**src/rtl/tlm_fifo_hw.sv**
```systemverilog
`default_nettype none
// ============================================================================
// Module   : tlm_fifo_hw
// Purpose  : Bounded, strictly ordered FIFO channel between a producer and a
//            consumer. It is the hardware form of a put/get export pair, with
//            blocking expressed as ready/valid backpressure. DEPTH need not be
//            a power of two.
// Ports    : clk, rst       - single clock, synchronous active-high reset
//            put_valid/put_ready/put_data - producer handshake (ready = !full)
//            get_valid/get_ready/get_data - consumer handshake (valid = !empty)
//            count, full, empty           - occupancy status
//            flush (only with TLM_FIFO_FLUSH_EN) - synchronous clear
// Options  : TLM_FIFO_FLUSH_EN - adds the flush port and its clear logic
// Revision : 1.0 - initial release
// ============================================================================
module tlm_fifo_hw #(
   parameter int WIDTH = 32,
   parameter int DEPTH = 3
) (
   input  logic                       clk,
   input  logic                       rst,
`ifdef TLM_FIFO_FLUSH_EN
   input  logic                       flush,
`endif
   input  logic                       put_valid,
   output logic                       put_ready,
   input  logic [WIDTH-1:0]           put_data,
   output logic                       get_valid,
   input  logic                       get_ready,
   output logic [WIDTH-1:0]           get_data,
   output logic [$clog2(DEPTH+1)-1:0] count,
   output logic                       full,
   output logic                       empty
);

   localparam int CW = $clog2(DEPTH + 1);
   // A one-entry FIFO still needs a one-bit pointer to index storage.
   localparam int PW = (DEPTH > 1) ? $clog2(DEPTH) : 1;
   localparam logic [PW-1:0] PTR_LAST  = PW'(DEPTH - 1);
   localparam logic [CW-1:0] COUNT_MAX = CW'(DEPTH);

   logic [WIDTH-1:0] mem [0:DEPTH-1];
   logic [PW-1:0]    wr_ptr;
   logic [PW-1:0]    rd_ptr;
   logic             put_fire;
   logic             get_fire;

   // Explicit wrap keeps the pointers inside 0..DEPTH-1 for any DEPTH.
   function automatic logic [PW-1:0] ptr_next(input logic [PW-1:0] p);
      return (p == PTR_LAST) ? '0 : p + 1'b1;
   endfunction

   // All outputs derive from registered state only.
   assign full      = (count == COUNT_MAX);
   assign empty     = (count == '0);
   assign put_ready = !full;
   assign get_valid = !empty;
   assign get_data  = empty ? '0 : mem[rd_ptr];

   assign put_fire  = put_valid && put_ready;
   assign get_fire  = get_ready && get_valid;

   always_ff @(posedge clk) begin
      if (rst) begin
         wr_ptr <= '0;
         rd_ptr <= '0;
         count  <= '0;
      end
`ifdef TLM_FIFO_FLUSH_EN
      else if (flush) begin
         wr_ptr <= '0;
         rd_ptr <= '0;
         count  <= '0;
      end
`endif
      else begin
         if (put_fire) wr_ptr <= ptr_next(wr_ptr);
         if (get_fire) rd_ptr <= ptr_next(rd_ptr);
         case ({put_fire, get_fire})
            2'b10:   count <= count + CW'(1);
            2'b01:   count <= count - CW'(1);
            default: count <= count;
         endcase
      end
   end

   // Storage carries no reset; the write is suppressed whenever the
   // pointers are being cleared so a discarded put leaves no trace.
   always_ff @(posedge clk) begin
`ifdef TLM_FIFO_FLUSH_EN
      if (put_fire && !rst && !flush) mem[wr_ptr] <= put_data;
`else
      if (put_fire && !rst) mem[wr_ptr] <= put_data;
`endif
   end

   a_count_bound : assert property (@(posedge clk) disable iff (rst)
      count <= COUNT_MAX);
   a_full_empty  : assert property (@(posedge clk) disable iff (rst)
      !(full && empty));

endmodule
`default_nettype wire

```
**config.mk**
```make
export PLATFORM = asap7
export DESIGN_NAME = tlm_fifo_hw
export DESIGN_NICKNAME = d
export VERILOG_FILES = /design/src/rtl/tlm_fifo_hw.sv
export SDC_FILE = /design/constraint.sdc
export NUM_CORES = 1
export LEC_CHECK = 0
export BUFFER_PORTS_ARGS = -buffer_cell BUFx2_ASAP7_75t_R
export CORE_MARGIN = 1
export CORE_UTILIZATION = 35
export CORNER = BC
export DETAILED_ROUTE_END_ITERATION = 6
export PLACE_DENSITY = 0.61
export SYNTH_ARGS = -nofsm -noshare
export SYNTH_HDL_FRONTEND = slang
export SYNTH_SLANG_ARGS = --single-unit
```
**constraint.sdc**
```tcl
# times in ps, capacitances in fF
create_clock -name clk -period 150 [get_ports clk]
set_input_delay 15 -clock clk [delete_from_list [all_inputs] [get_ports clk]]
set_output_delay 15 -clock clk [all_outputs]
set_load 10 [all_outputs]
```
### Word level (Yosys, flattened, before mapping)

Memories as Yosys holds them, arrays and structs flattened. A register that Yosys moved wholly into a read port is not among the register bits.
Cells that the tools add are included.

| operators by class | value |
|---|---|
| mux-type cells | 8 |
| multipliers | 0 |
| equality and inequality tests | 5 |
| $add $sub $neg | 4 |
| div/mod/pow operators | 0 |
| order comparisons | 0 |
| shift-type cells | 0 |
| bitwise gates (word level) | 0 |
| reductions and logical operators | 8 |

Operators by type and width:

| cell | count |
|---|---|
| $mux W32 | 1 |
| $eq A2 B2 Y1 const B | 4 |
| $mux W2 | 4 |
| $add A2 B1 Y2 const B | 3 |
| $pmux W2 S2 | 1 |
| $logic_and A1 B1 Y1 | 3 |
| $logic_not A1 Y1 | 3 |
| $eq A2 B1 Y1 const B | 1 |
| $logic_not A2 Y1 | 1 |
| $mux W1 | 2 |
| $reduce_bool A2 Y1 | 1 |
| $sub A2 B1 Y2 const B | 1 |

| word-level totals | value |
|---|---|
| input bits | 36 |
| memories | 1 |
| memory bits (writable) | 96 |
| ROM bits | 0 |
| latch bits | 0 |
| flip-flop bits (word level) | 6 |

Memories:

| memory | depth | width | rd ports | clocked after Yosys merged registers in | write ports | line | RTL |
|---|---|---|---|---|---|---|---|
| mem | 3 | 32 | 1 | 1 | 1 | 42 | `logic [WIDTH-1:0] mem [0:DEPTH-1];` |

### Logic depth before layout (Yosys ltp)

Gate-level depths: netlist of run 1.

| logic depth | value |
|---|---|
| word-level depth | 6 |
| mapped depth | 7 |

### Worst setup path after synthesis of run 1

OpenSTA, ideal clock, no wires.

| timing | value |
|---|---|
| kind | register to register |
| start | register count[1] |
| end | memory mem[2][11] |
| slack | -57.0 ps |
| setup time | 15.0 ps |
| data required time | 135.0 ps |
| cell stages (with the launch flop) | 7 |
| clock period less this slack | 207.0 ps |
| data arrival time | 191.9 ps |
| path through | DFFHQNx1 > NOR2x2 > INVx4 > AND5x2 > BUFx6f > BUFx3 > AO21x2 |

| between the ends | value |
|---|---|
| cells in the longest elaborated chain, start to end | 6 |

RTL lines:

| what | line | RTL |
|---|---|---|
| start, declared | 31 | `output logic [$clog2(DEPTH+1)-1:0] count,` |
| start signal, assigned | 80 | `2'b10: count <= count + CW'(1);` |
| start signal, assigned | 81 | `2'b01: count <= count - CW'(1);` |
| start signal, assigned | 82 | `default: count <= count;` |
| $eq A2 B2 Y1 | 54 | `assign full = (count == COUNT_MAX);` |
| net full | 32 | `output logic full,` |
| $logic_not A1 Y1 | 56 | `assign put_ready = !full;` |
| net put_ready | 26 | `output logic put_ready,` |
| $logic_and A1 B1 Y1 | 60 | `assign put_fire = put_valid && put_ready;` |
| $logic_and A1 B1 Y1 | 93 | `if (put_fire && !rst) mem[wr_ptr] <= put_data;` |
| $mux W1 | 93 |  |
| $mux W1 (not written as such) | 93 |  |
| end, declared | 42 |  |

The timed path passes the listed nets, and every way through them passes these cells.

==> summary.md, run 1 <==
| Metric | Value |
|---|---|
| Status | `complete, but fails checks` |
| Violated checks | `setup timing` |
| Number of instances in the synthesized netlist | `529` |
| Antenna fix cells | `0` |
| Number of nets with antenna violations after detailed routing | `0` |
| DR DRC count | `0` |
| Area occupied by multi-input gates | `37.2 µm²` |
| Part of the total power dissipated in the clock network | `16.3%` |
| Share of final-layout standard cells stronger than drive strength 1 | `65.5%` |
| Fraction of power spent switching nets | `31.6%` |
| Worst supply voltage drop on vdd | `0.00954 V` |
| Layout Area Growth over Synthesis | `49.9%` |
| Post-synth design cell area | `69.5 µm²` |
| Net switching power of the design | `0.00125 W` |
| Final total power | `0.00396 W` |
| Floorplan die area | `259 µm²` |
| Type of origin of the critical path | `flip-flop` |
| Final layout net count | `781` |
| Cell types occupying the most area after synthesis | `DFFHQNx1_ASAP7_75t_R 44%, NOR2x1_ASAP7_75t_R 12%, AO21x2_ASAP7_75t_R 7.0%` |
| Clock-pin transition on the worst setup and hold timing paths | `23 ps` |
| Area of the placeable core | `193 µm²` |
| Count of yosys warnings during synthesis | `1` |
| Insertion delay of the later-clocked pin in the worst-skew pair | `50 ps` |
| Kind of end point of the critical path | `output port` |
| Maximum level of the CTS H-tree | `3` |
| Fraction of synthesized cell area taken by the top area cell type | `43.6%` |
| Relative slew slack | `86.3%` |
| Register area | `30.4 µm²` |
| Syn Area/Cell | `0.131 µm²` |
| I/O Buffers | `73` |
| Portion of the post-synthesis area used by sequential elements | `43.6%` |
| Number of cells on the worst reg-to-reg path | `8` |
| Worst hold-check path type | `in2reg` |
| Total M3 wirelength after detailed routing | `851 µm` |
| Cts bufs inserted | `9` |
| Data required time at the worst endpoint | `135 ps` |
| Tot GR Track Use | `8.14%` |
| Worst clock skew on the final layout | `3.54 ps` |
| Worst Path Arrival | `204 ps` |
| Number of nets in the synthesized netlist | `565` |
| Transition time at the pin with the least slew margin | `43.9 ps` |
| Peak clock frequency supported by timing | `4570 MHz` |
| Clock Tree Buf Depth | `2` |
| Number of global-route vias before repair | `5,298` |
| Number of DRC markers after the initial detailed-route iteration | `102` |
| Internal cell power | `0.00271 W` |
| Seq cells post-synth | `104` |
| CTS tree | `done` |
| Setup repair after global routing missed its margin | `true` |
| Master cell of the clock root buffer | `BUFx4_ASAP7_75t_R` |
| First-pass detailed-route iteration total | `4` |
| Number of distinct library cells after synthesis | `22` |
| Via count | `5,338` |
| Reported max-cap violation count | `0` |
| Minimum clock period after layout | `219 ps` |
| Starting utilization of the core area | `35.9%` |
| Die width | `16.1 µm` |
| Cell Pwr Density | `38,000 nW/µm²` |
| DP Wirelength | `885 µm` |
| Setup TNS after final layout | `-4797 ps` |
| Detailed-route vias per instance | `6.27` |
| Critical path start-end classification | `reg2out` |
| Setup Viol. Count Final | `139` |
| End point of the critical path | `get_data[24]` |
| Leading cell type in the layout, fill and taps excluded | `BUFx2_ASAP7_75t_R` |
| Fill cell count | `925` |
| Combinational power share | `36.7%` |
| Reg2Reg Launch Point | `count[0]` |
| GPL Wtd Cong | `0.528` |
| Final Hold Vio Count | `0` |
| Critical Path Fanout Max | `8` |
| Leakage | `78.8 nW` |
| Slack of the critical path | `-68.7 ps` |
| Sequential fraction of design power | `47.0%` |
| Total number of clock tree sinks | `104` |
| Highest-count cells in the layout ignoring fill and taps | `124 x BUFx2_ASAP7_75t_R, 100 x DFFHQNx1_ASAP7_75t_R, 65 x NOR2x2_ASAP7_75t_R, 62 x BUFx6f_ASAP7_75t_R, 51 x AO21x1_ASAP7_75t_R` |
| Remaining global-route overflow | `0` |
| Avg WL per Cell | `2.00 µm` |
| Count of final max-slew check failures | `0` |
| M2 Routed Length | `682 µm` |
| First-pass GRT wire length | `2680 µm` |
| Die Height | `16.1 µm` |
| Maximum number of pins on one net before global-route repair | `31` |
| Reg2reg setup slack | `-33 ps` |
| Fin crit share | `146%` |
| Reg-to-reg critical path endpoint | `mem[2][25]` |
| I/O pins | `74` |
| Number of core rows | `51` |
| Cell type contributing the most total cell area after synthesis | `DFFHQNx1_ASAP7_75t_R` |
| Amount of wire on M4 after detailed routing | `105 µm` |
| Post-detailed-routing wire length | `1700 µm` |
==> critical path, cell delays in order (launching register included) <==
cell	delay, ps
DFFHQNx2_ASAP7_75t_R	48
BUFx6f_ASAP7_75t_R	20
BUFx12f_ASAP7_75t_R	16
NAND2x1_ASAP7_75t_R	6
OA211x2_ASAP7_75t_R	25
OA21x2_ASAP7_75t_R	19
BUFx6f_ASAP7_75t_R	17
==> metal layers <==
layer,share of wire [%],GRT usage (%)
M5,3.8,2.88
M2,40,18.2
M3,50,16.8
M4,6.2,1.55
M7,0,0
M6,0,0
==> synth_stat cells <==
master / n
NOR2x2_ASAP7_75t_R: 1
OA21x2_ASAP7_75t_R: 37
AND3x1_ASAP7_75t_R: 1
BUFx3_ASAP7_75t_R: 13
INVx2_ASAP7_75t_R: 1
AOI21x1_ASAP7_75t_R: 1
AO21x2_ASAP7_75t_R: 48
AO21x1_ASAP7_75t_R: 51
BUFx12f_ASAP7_75t_R: 6
NOR2x1_ASAP7_75t_R: 97
DFFHQNx1_ASAP7_75t_R: 104
AND2x2_ASAP7_75t_R: 33
NAND2x1_ASAP7_75t_R: 34
OR3x1_ASAP7_75t_R: 1
INVx4_ASAP7_75t_R: 1
BUFx6f_ASAP7_75t_R: 1
INVx1_ASAP7_75t_R: 42
AND4x1_ASAP7_75t_R: 2
AND5x2_ASAP7_75t_R: 3
OA211x2_ASAP7_75t_R: 33
OAI21x1_ASAP7_75t_R: 2
BUFx2_ASAP7_75t_R: 17
==> registers in the layout, summed over array words and instances (netlist names), named ones only <==
name,flops
count,2
mem,96
rd_ptr,2
wr_ptr,2
==> how the worst min path moves through the flow <==
stage / cells past startpoint / endpoint / from
2_1_floorplan: 1 / mem[2][0] / put_data[0]
3_3_place_gp: 2 / mem[2][2] / put_data[2]
3_5_place_dp: 2 / mem[2][31] / put_data[31]
4_1_cts: 4 / mem[0][6] / put_data[6]
5_1_grt: 4 / mem[0][6] / put_data[6]
6_report: 4 / mem[0][6] / put_data[6]
==> layout make-up <==
class	count	area share, %
clock buffers	12	1.44
clock inverters	4	0.574
inverters	44	2.14
multi-input cells	344	35.7
flip-flops and latches	104	29.2
well taps	102	2.86
repair buffers	242	28.1
==> power groups by stage <==
stage,combinational [W],clock (W),sequential [W]
global placement,0.00114,0,0.00186
CTS,0.00142,0.000652,0.00185
detailed placement,0.00115,0,0.00186
finish,0.00145,0.000646,0.00186
global route,0.00151,0.000680,0.00188
floorplan,0.00102,0,0.00185
==> cell families (layout without fill, tap and decap cells) <==
logic type / Yosys count / in the layout / share of synthesized area (%)
AOI/OAI and AO/OA: 172 / 172 / 24.9
and+or+nand+nor: 172 / 172 / 22.7
DFF: 104 / 104 / 43.6
buffers and inverters: 81 / 302 / 8.75
==> metrics by stage <==
step	std cells	util (%)	instance area, µm²	worst slack, ps	hold WS [ps]
finish	852	53.9	104	-68.7	2.67
floorplan	529	-	71.4	-47.8	18.0
global placement	698	40.8	78.9	-19.4	32.0
detailed placement	698	40.8	78.9	-20.6	32.2
global route	852	53.9	104	-77.2	0.350
CTS	848	52.7	102	-70.0	0.0254
==> timing repair <==
| item | in CTS | in global routing |
|---|---|---|
| endpoints found under the setup margin | 139 | 140 |
| setup buffers | 22 | 5 |
| gates cloned | 26 | 1 |
| pin swaps | 58 | 6 |
| gates resized for setup | 261 | 35 |
| endpoints found under the hold margin | 102 | 3 |
| hold buffers | 86 | 3 |
No activity file was read; power rests on OpenSTA's default activity.
==> inputs of run 2 (changes only) <==
--- a/config.mk
+++ b/config.mk
@@ -11,6 +11,7 @@
 export CORNER = BC
 export DETAILED_ROUTE_END_ITERATION = 6
 export PLACE_DENSITY = 0.61
+export RECOVER_POWER = 50
 export SYNTH_ARGS = -nofsm -noshare
 export SYNTH_HDL_FRONTEND = slang
 export SYNTH_SLANG_ARGS = --single-unit
==> run 2 against run 1 <==
The run still ends with setup timing unresolved. First-iteration DRC count did not move. Power barely moved. Routed wire length barely moved. Worst hold slack got worse by 0.056 ps. Clock skew barely moved. Sequential power barely moved. Via count barely moved. Final area barely moved. Clock-buffer cell count did not move. Critical endpoint unchanged. Setup slack barely moved.
==> summary.md, run 2 (synthesis results as in run 1) <==
| Metric | Value |
|---|---|
| Layout Area Growth over Synthesis | `49.8% (about the same)` |
| Total number of clock tree sinks | `104 (unchanged)` |
| Critical Path Fanout Max | `8 (unchanged)` |
| Number of nets with antenna violations after detailed routing | `0 (unchanged)` |
| Number of global-route vias before repair | `5,298 (unchanged)` |
| Slack of the critical path | `-68.7 ps (-0.00160 ps)` |
| I/O Buffers | `73 (unchanged)` |
| Leakage | `78.7 nW (-0.24%)` |
| DP Wirelength | `885 µm (unchanged)` |
| Critical path start-end classification | `reg2out` |
| Leading cell type in the layout, fill and taps excluded | `BUFx2_ASAP7_75t_R` |
| Worst Path Arrival | `204 ps (about the same)` |
| GPL Wtd Cong | `0.528 (unchanged)` |
| Number of DRC markers after the initial detailed-route iteration | `102 (unchanged)` |
| Avg WL per Cell | `2.00 µm (about the same)` |
| Relative slew slack | `86.2% (-0.12 points)` |
| Cts bufs inserted | `9 (unchanged)` |
| Setup TNS after final layout | `-4823 ps (-25.2 ps)` |
| Die width | `16.1 µm (unchanged)` |
| Worst slack at placement | `-20.6 ps (unchanged)` |
| Maximum number of pins on one net before global-route repair | `31 (unchanged)` |
| Worst supply voltage drop on vdd | `0.00954 V (about the same)` |
| Endpoint, Worst Hold | `mem[0][6]` |
| DR DRC count | `0 (unchanged)` |
| Floorplan die area | `259 µm² (unchanged)` |
| Cell Pwr Density | `38,100 nW/µm² (about the same)` |
| Highest-count cells in the layout ignoring fill and taps | `125 x BUFx2_ASAP7_75t_R, 100 x DFFHQNx1_ASAP7_75t_R, 65 x NOR2x2_ASAP7_75t_R, 61 x BUFx6f_ASAP7_75t_R, 51 x AO21x1_ASAP7_75t_R` |
| Status | `complete, but fails checks` |
| Setup repair after global routing missed its margin | `true` |
| Tot GR Track Use | `8.14% (unchanged)` |
| Violated checks | `setup timing` |
| Final Hold Vio Count | `0 (unchanged)` |
| Cells on Worst Hold Path | `4 (unchanged)` |
| Reported max-cap violation count | `0 (unchanged)` |
| Filler-free cell count of the finished design | `852 (unchanged)` |
| Antenna fix cells | `0 (unchanged)` |
| Transition time at the pin with the least slew margin | `44.3 ps (+0.372 ps)` |
| Clock-pin transition on the worst setup and hold timing paths | `23 ps (about the same)` |
| Register name with the most flops | `mem` |
| CTS tree | `done` |
| Peak clock frequency supported by timing | `4570 MHz (about the same)` |
| Fill cell count | `924 (-0.11%)` |
| Reg2reg setup slack | `-33 ps (about the same)` |
| Die Height | `16.1 µm (unchanged)` |
| Type of origin of the critical path | `flip-flop` |
| Reg2Reg Launch Point | `count[0]` |
| Worst hold-check path type | `in2reg` |
| Final layout net count | `781 (unchanged)` |
| Area of the placeable core | `193 µm² (unchanged)` |
| Count of final max-slew check failures | `0 (unchanged)` |
| Launch instance of the worst min-delay path | `put_data[6]` |
| Fin crit share | `146% (about the same)` |
| I/O pins | `74 (unchanged)` |
| Flip-flop count of the largest register after layout | `96 (unchanged)` |
| Worst clock skew on the final layout | `3.54 ps (+0.000280 ps)` |
| Master cell of the clock root buffer | `BUFx4_ASAP7_75t_R` |
| Placed insts | `698 (unchanged)` |
| Maximum level of the CTS H-tree | `3 (unchanged)` |
| Data required time at the worst endpoint | `135 ps (about the same)` |
| Minimum clock period after layout | `219 ps (+0.00160 ps)` |
| Kind of end point of the critical path | `output port` |
| Reg-to-reg critical path endpoint | `mem[2][25]` |
| Post-detailed-routing wire length | `1700 µm (about the same)` |
| Starting utilization of the core area | `35.9% (unchanged)` |
| Number of cells on the worst reg-to-reg path | `8 (unchanged)` |
| Detailed-route vias per instance | `6.26 (about the same)` |
| First-pass GRT wire length | `2680 µm (unchanged)` |
| Layout Utilization | `53.8% (about the same)` |
| WHS | `2.62 ps (-0.0562 ps)` |
| Clock Tree Buf Depth | `2 (unchanged)` |
| Number of core rows | `51 (unchanged)` |
| Insertion delay of the later-clocked pin in the worst-skew pair | `50 ps (about the same)` |
| Setup Viol. Count Final | `139 (unchanged)` |
| Share of final-layout standard cells stronger than drive strength 1 | `65.5% (unchanged)` |
| Remaining global-route overflow | `0 (unchanged)` |
| First-pass detailed-route iteration total | `4 (unchanged)` |
| Via count | `5,335 (-0.056%)` |
==> run 2: cell types whose count changed in the layout (fill, tap and decap cells not counted) <==
cell,previous run,this run
BUFx2_ASAP7_75t_R,124,125
BUFx6f_ASAP7_75t_R,62,61
==> run 2: layer usage <==
| layer | global-route usage (%) | vias to the layer above | part of all wire, % | wire length (µm) |
|---|---|---|---|---|
| M1 | - | 2161 | - | - |
| M2 | 18.2 | 2875 | 40 | 681 |
| M3 | 16.8 | 247 | 50 | 850 |
| M4 | 1.55 | 52 | 6.2 | 106 |
| M5 | 2.88 | 0 | 3.8 | 64 |
| M6 | 0 | 0 | 0 | 0 |
| M7 | 0 | - | 0 | 0 |
==> run 2: power by group <==
part | internal [W] | switching [W] | leakage (nW) | total (W)
logic | 0.000865 | 0.000587 | 60.9 | 0.00145
clock network | 0.000272 | 0.000374 | 1.53 | 0.000646
registers | 0.00157 | 0.000289 | 16.2 | 0.00186
==> run 2: worst max-delay path, cell delays in order, from the launching register on <==
cell,delay [ps]
DFFHQNx2_ASAP7_75t_R,48
BUFx6f_ASAP7_75t_R,20
BUFx12f_ASAP7_75t_R,16
NAND2x1_ASAP7_75t_R,6
OA211x2_ASAP7_75t_R,25
OA21x2_ASAP7_75t_R,19
BUFx6f_ASAP7_75t_R,17
==> run 2: per-stage QoR <==
stage	power [W]	instance area (µm²)
3_3_place_gp	0.00299	78.9
2_1_floorplan	0.00286	71.4
5_1_grt	0.00407	104
3_5_place_dp	0.00301	78.9
6_report	0.00396	104
4_1_cts	0.00392	102
==> run 2: timing repair <==
item / in CTS / in global routing
pin swaps: 58 / 6
endpoints found under the setup margin: 139 / 140
hold endpoints to repair: 102 / 3
hold buffers: 86 / 3
setup buffers: 22 / 5
gates cloned: 26 / 1
gates resized for setup: 261 / 35
==> run 2: worst max path at each step <==
stage | from | endpoint
final | flip-flop | get_data[24]
after global routing | flip-flop | get_data[30]
after floorplan | count[0] | mem[0][10]
after CTS | flip-flop | get_data[29]
after detailed placement | count[0] | mem[0][10]
after global placement | flip-flop | get_data[18]
==> run 2: area by class of cell <==
cell class / count / area, µm² / area share [%]
sequential: 104 / 30.4 / 29.2
clock inverter: 4 / 0.598 / 0.574
inverter: 44 / 2.23 / 2.14
timing repair buffer: 242 / 29.2 / 28.0
clock buffer: 12 / 1.50 / 1.44
multi-input combinational: 344 / 37.2 / 35.8
tap: 102 / 2.97 / 2.86
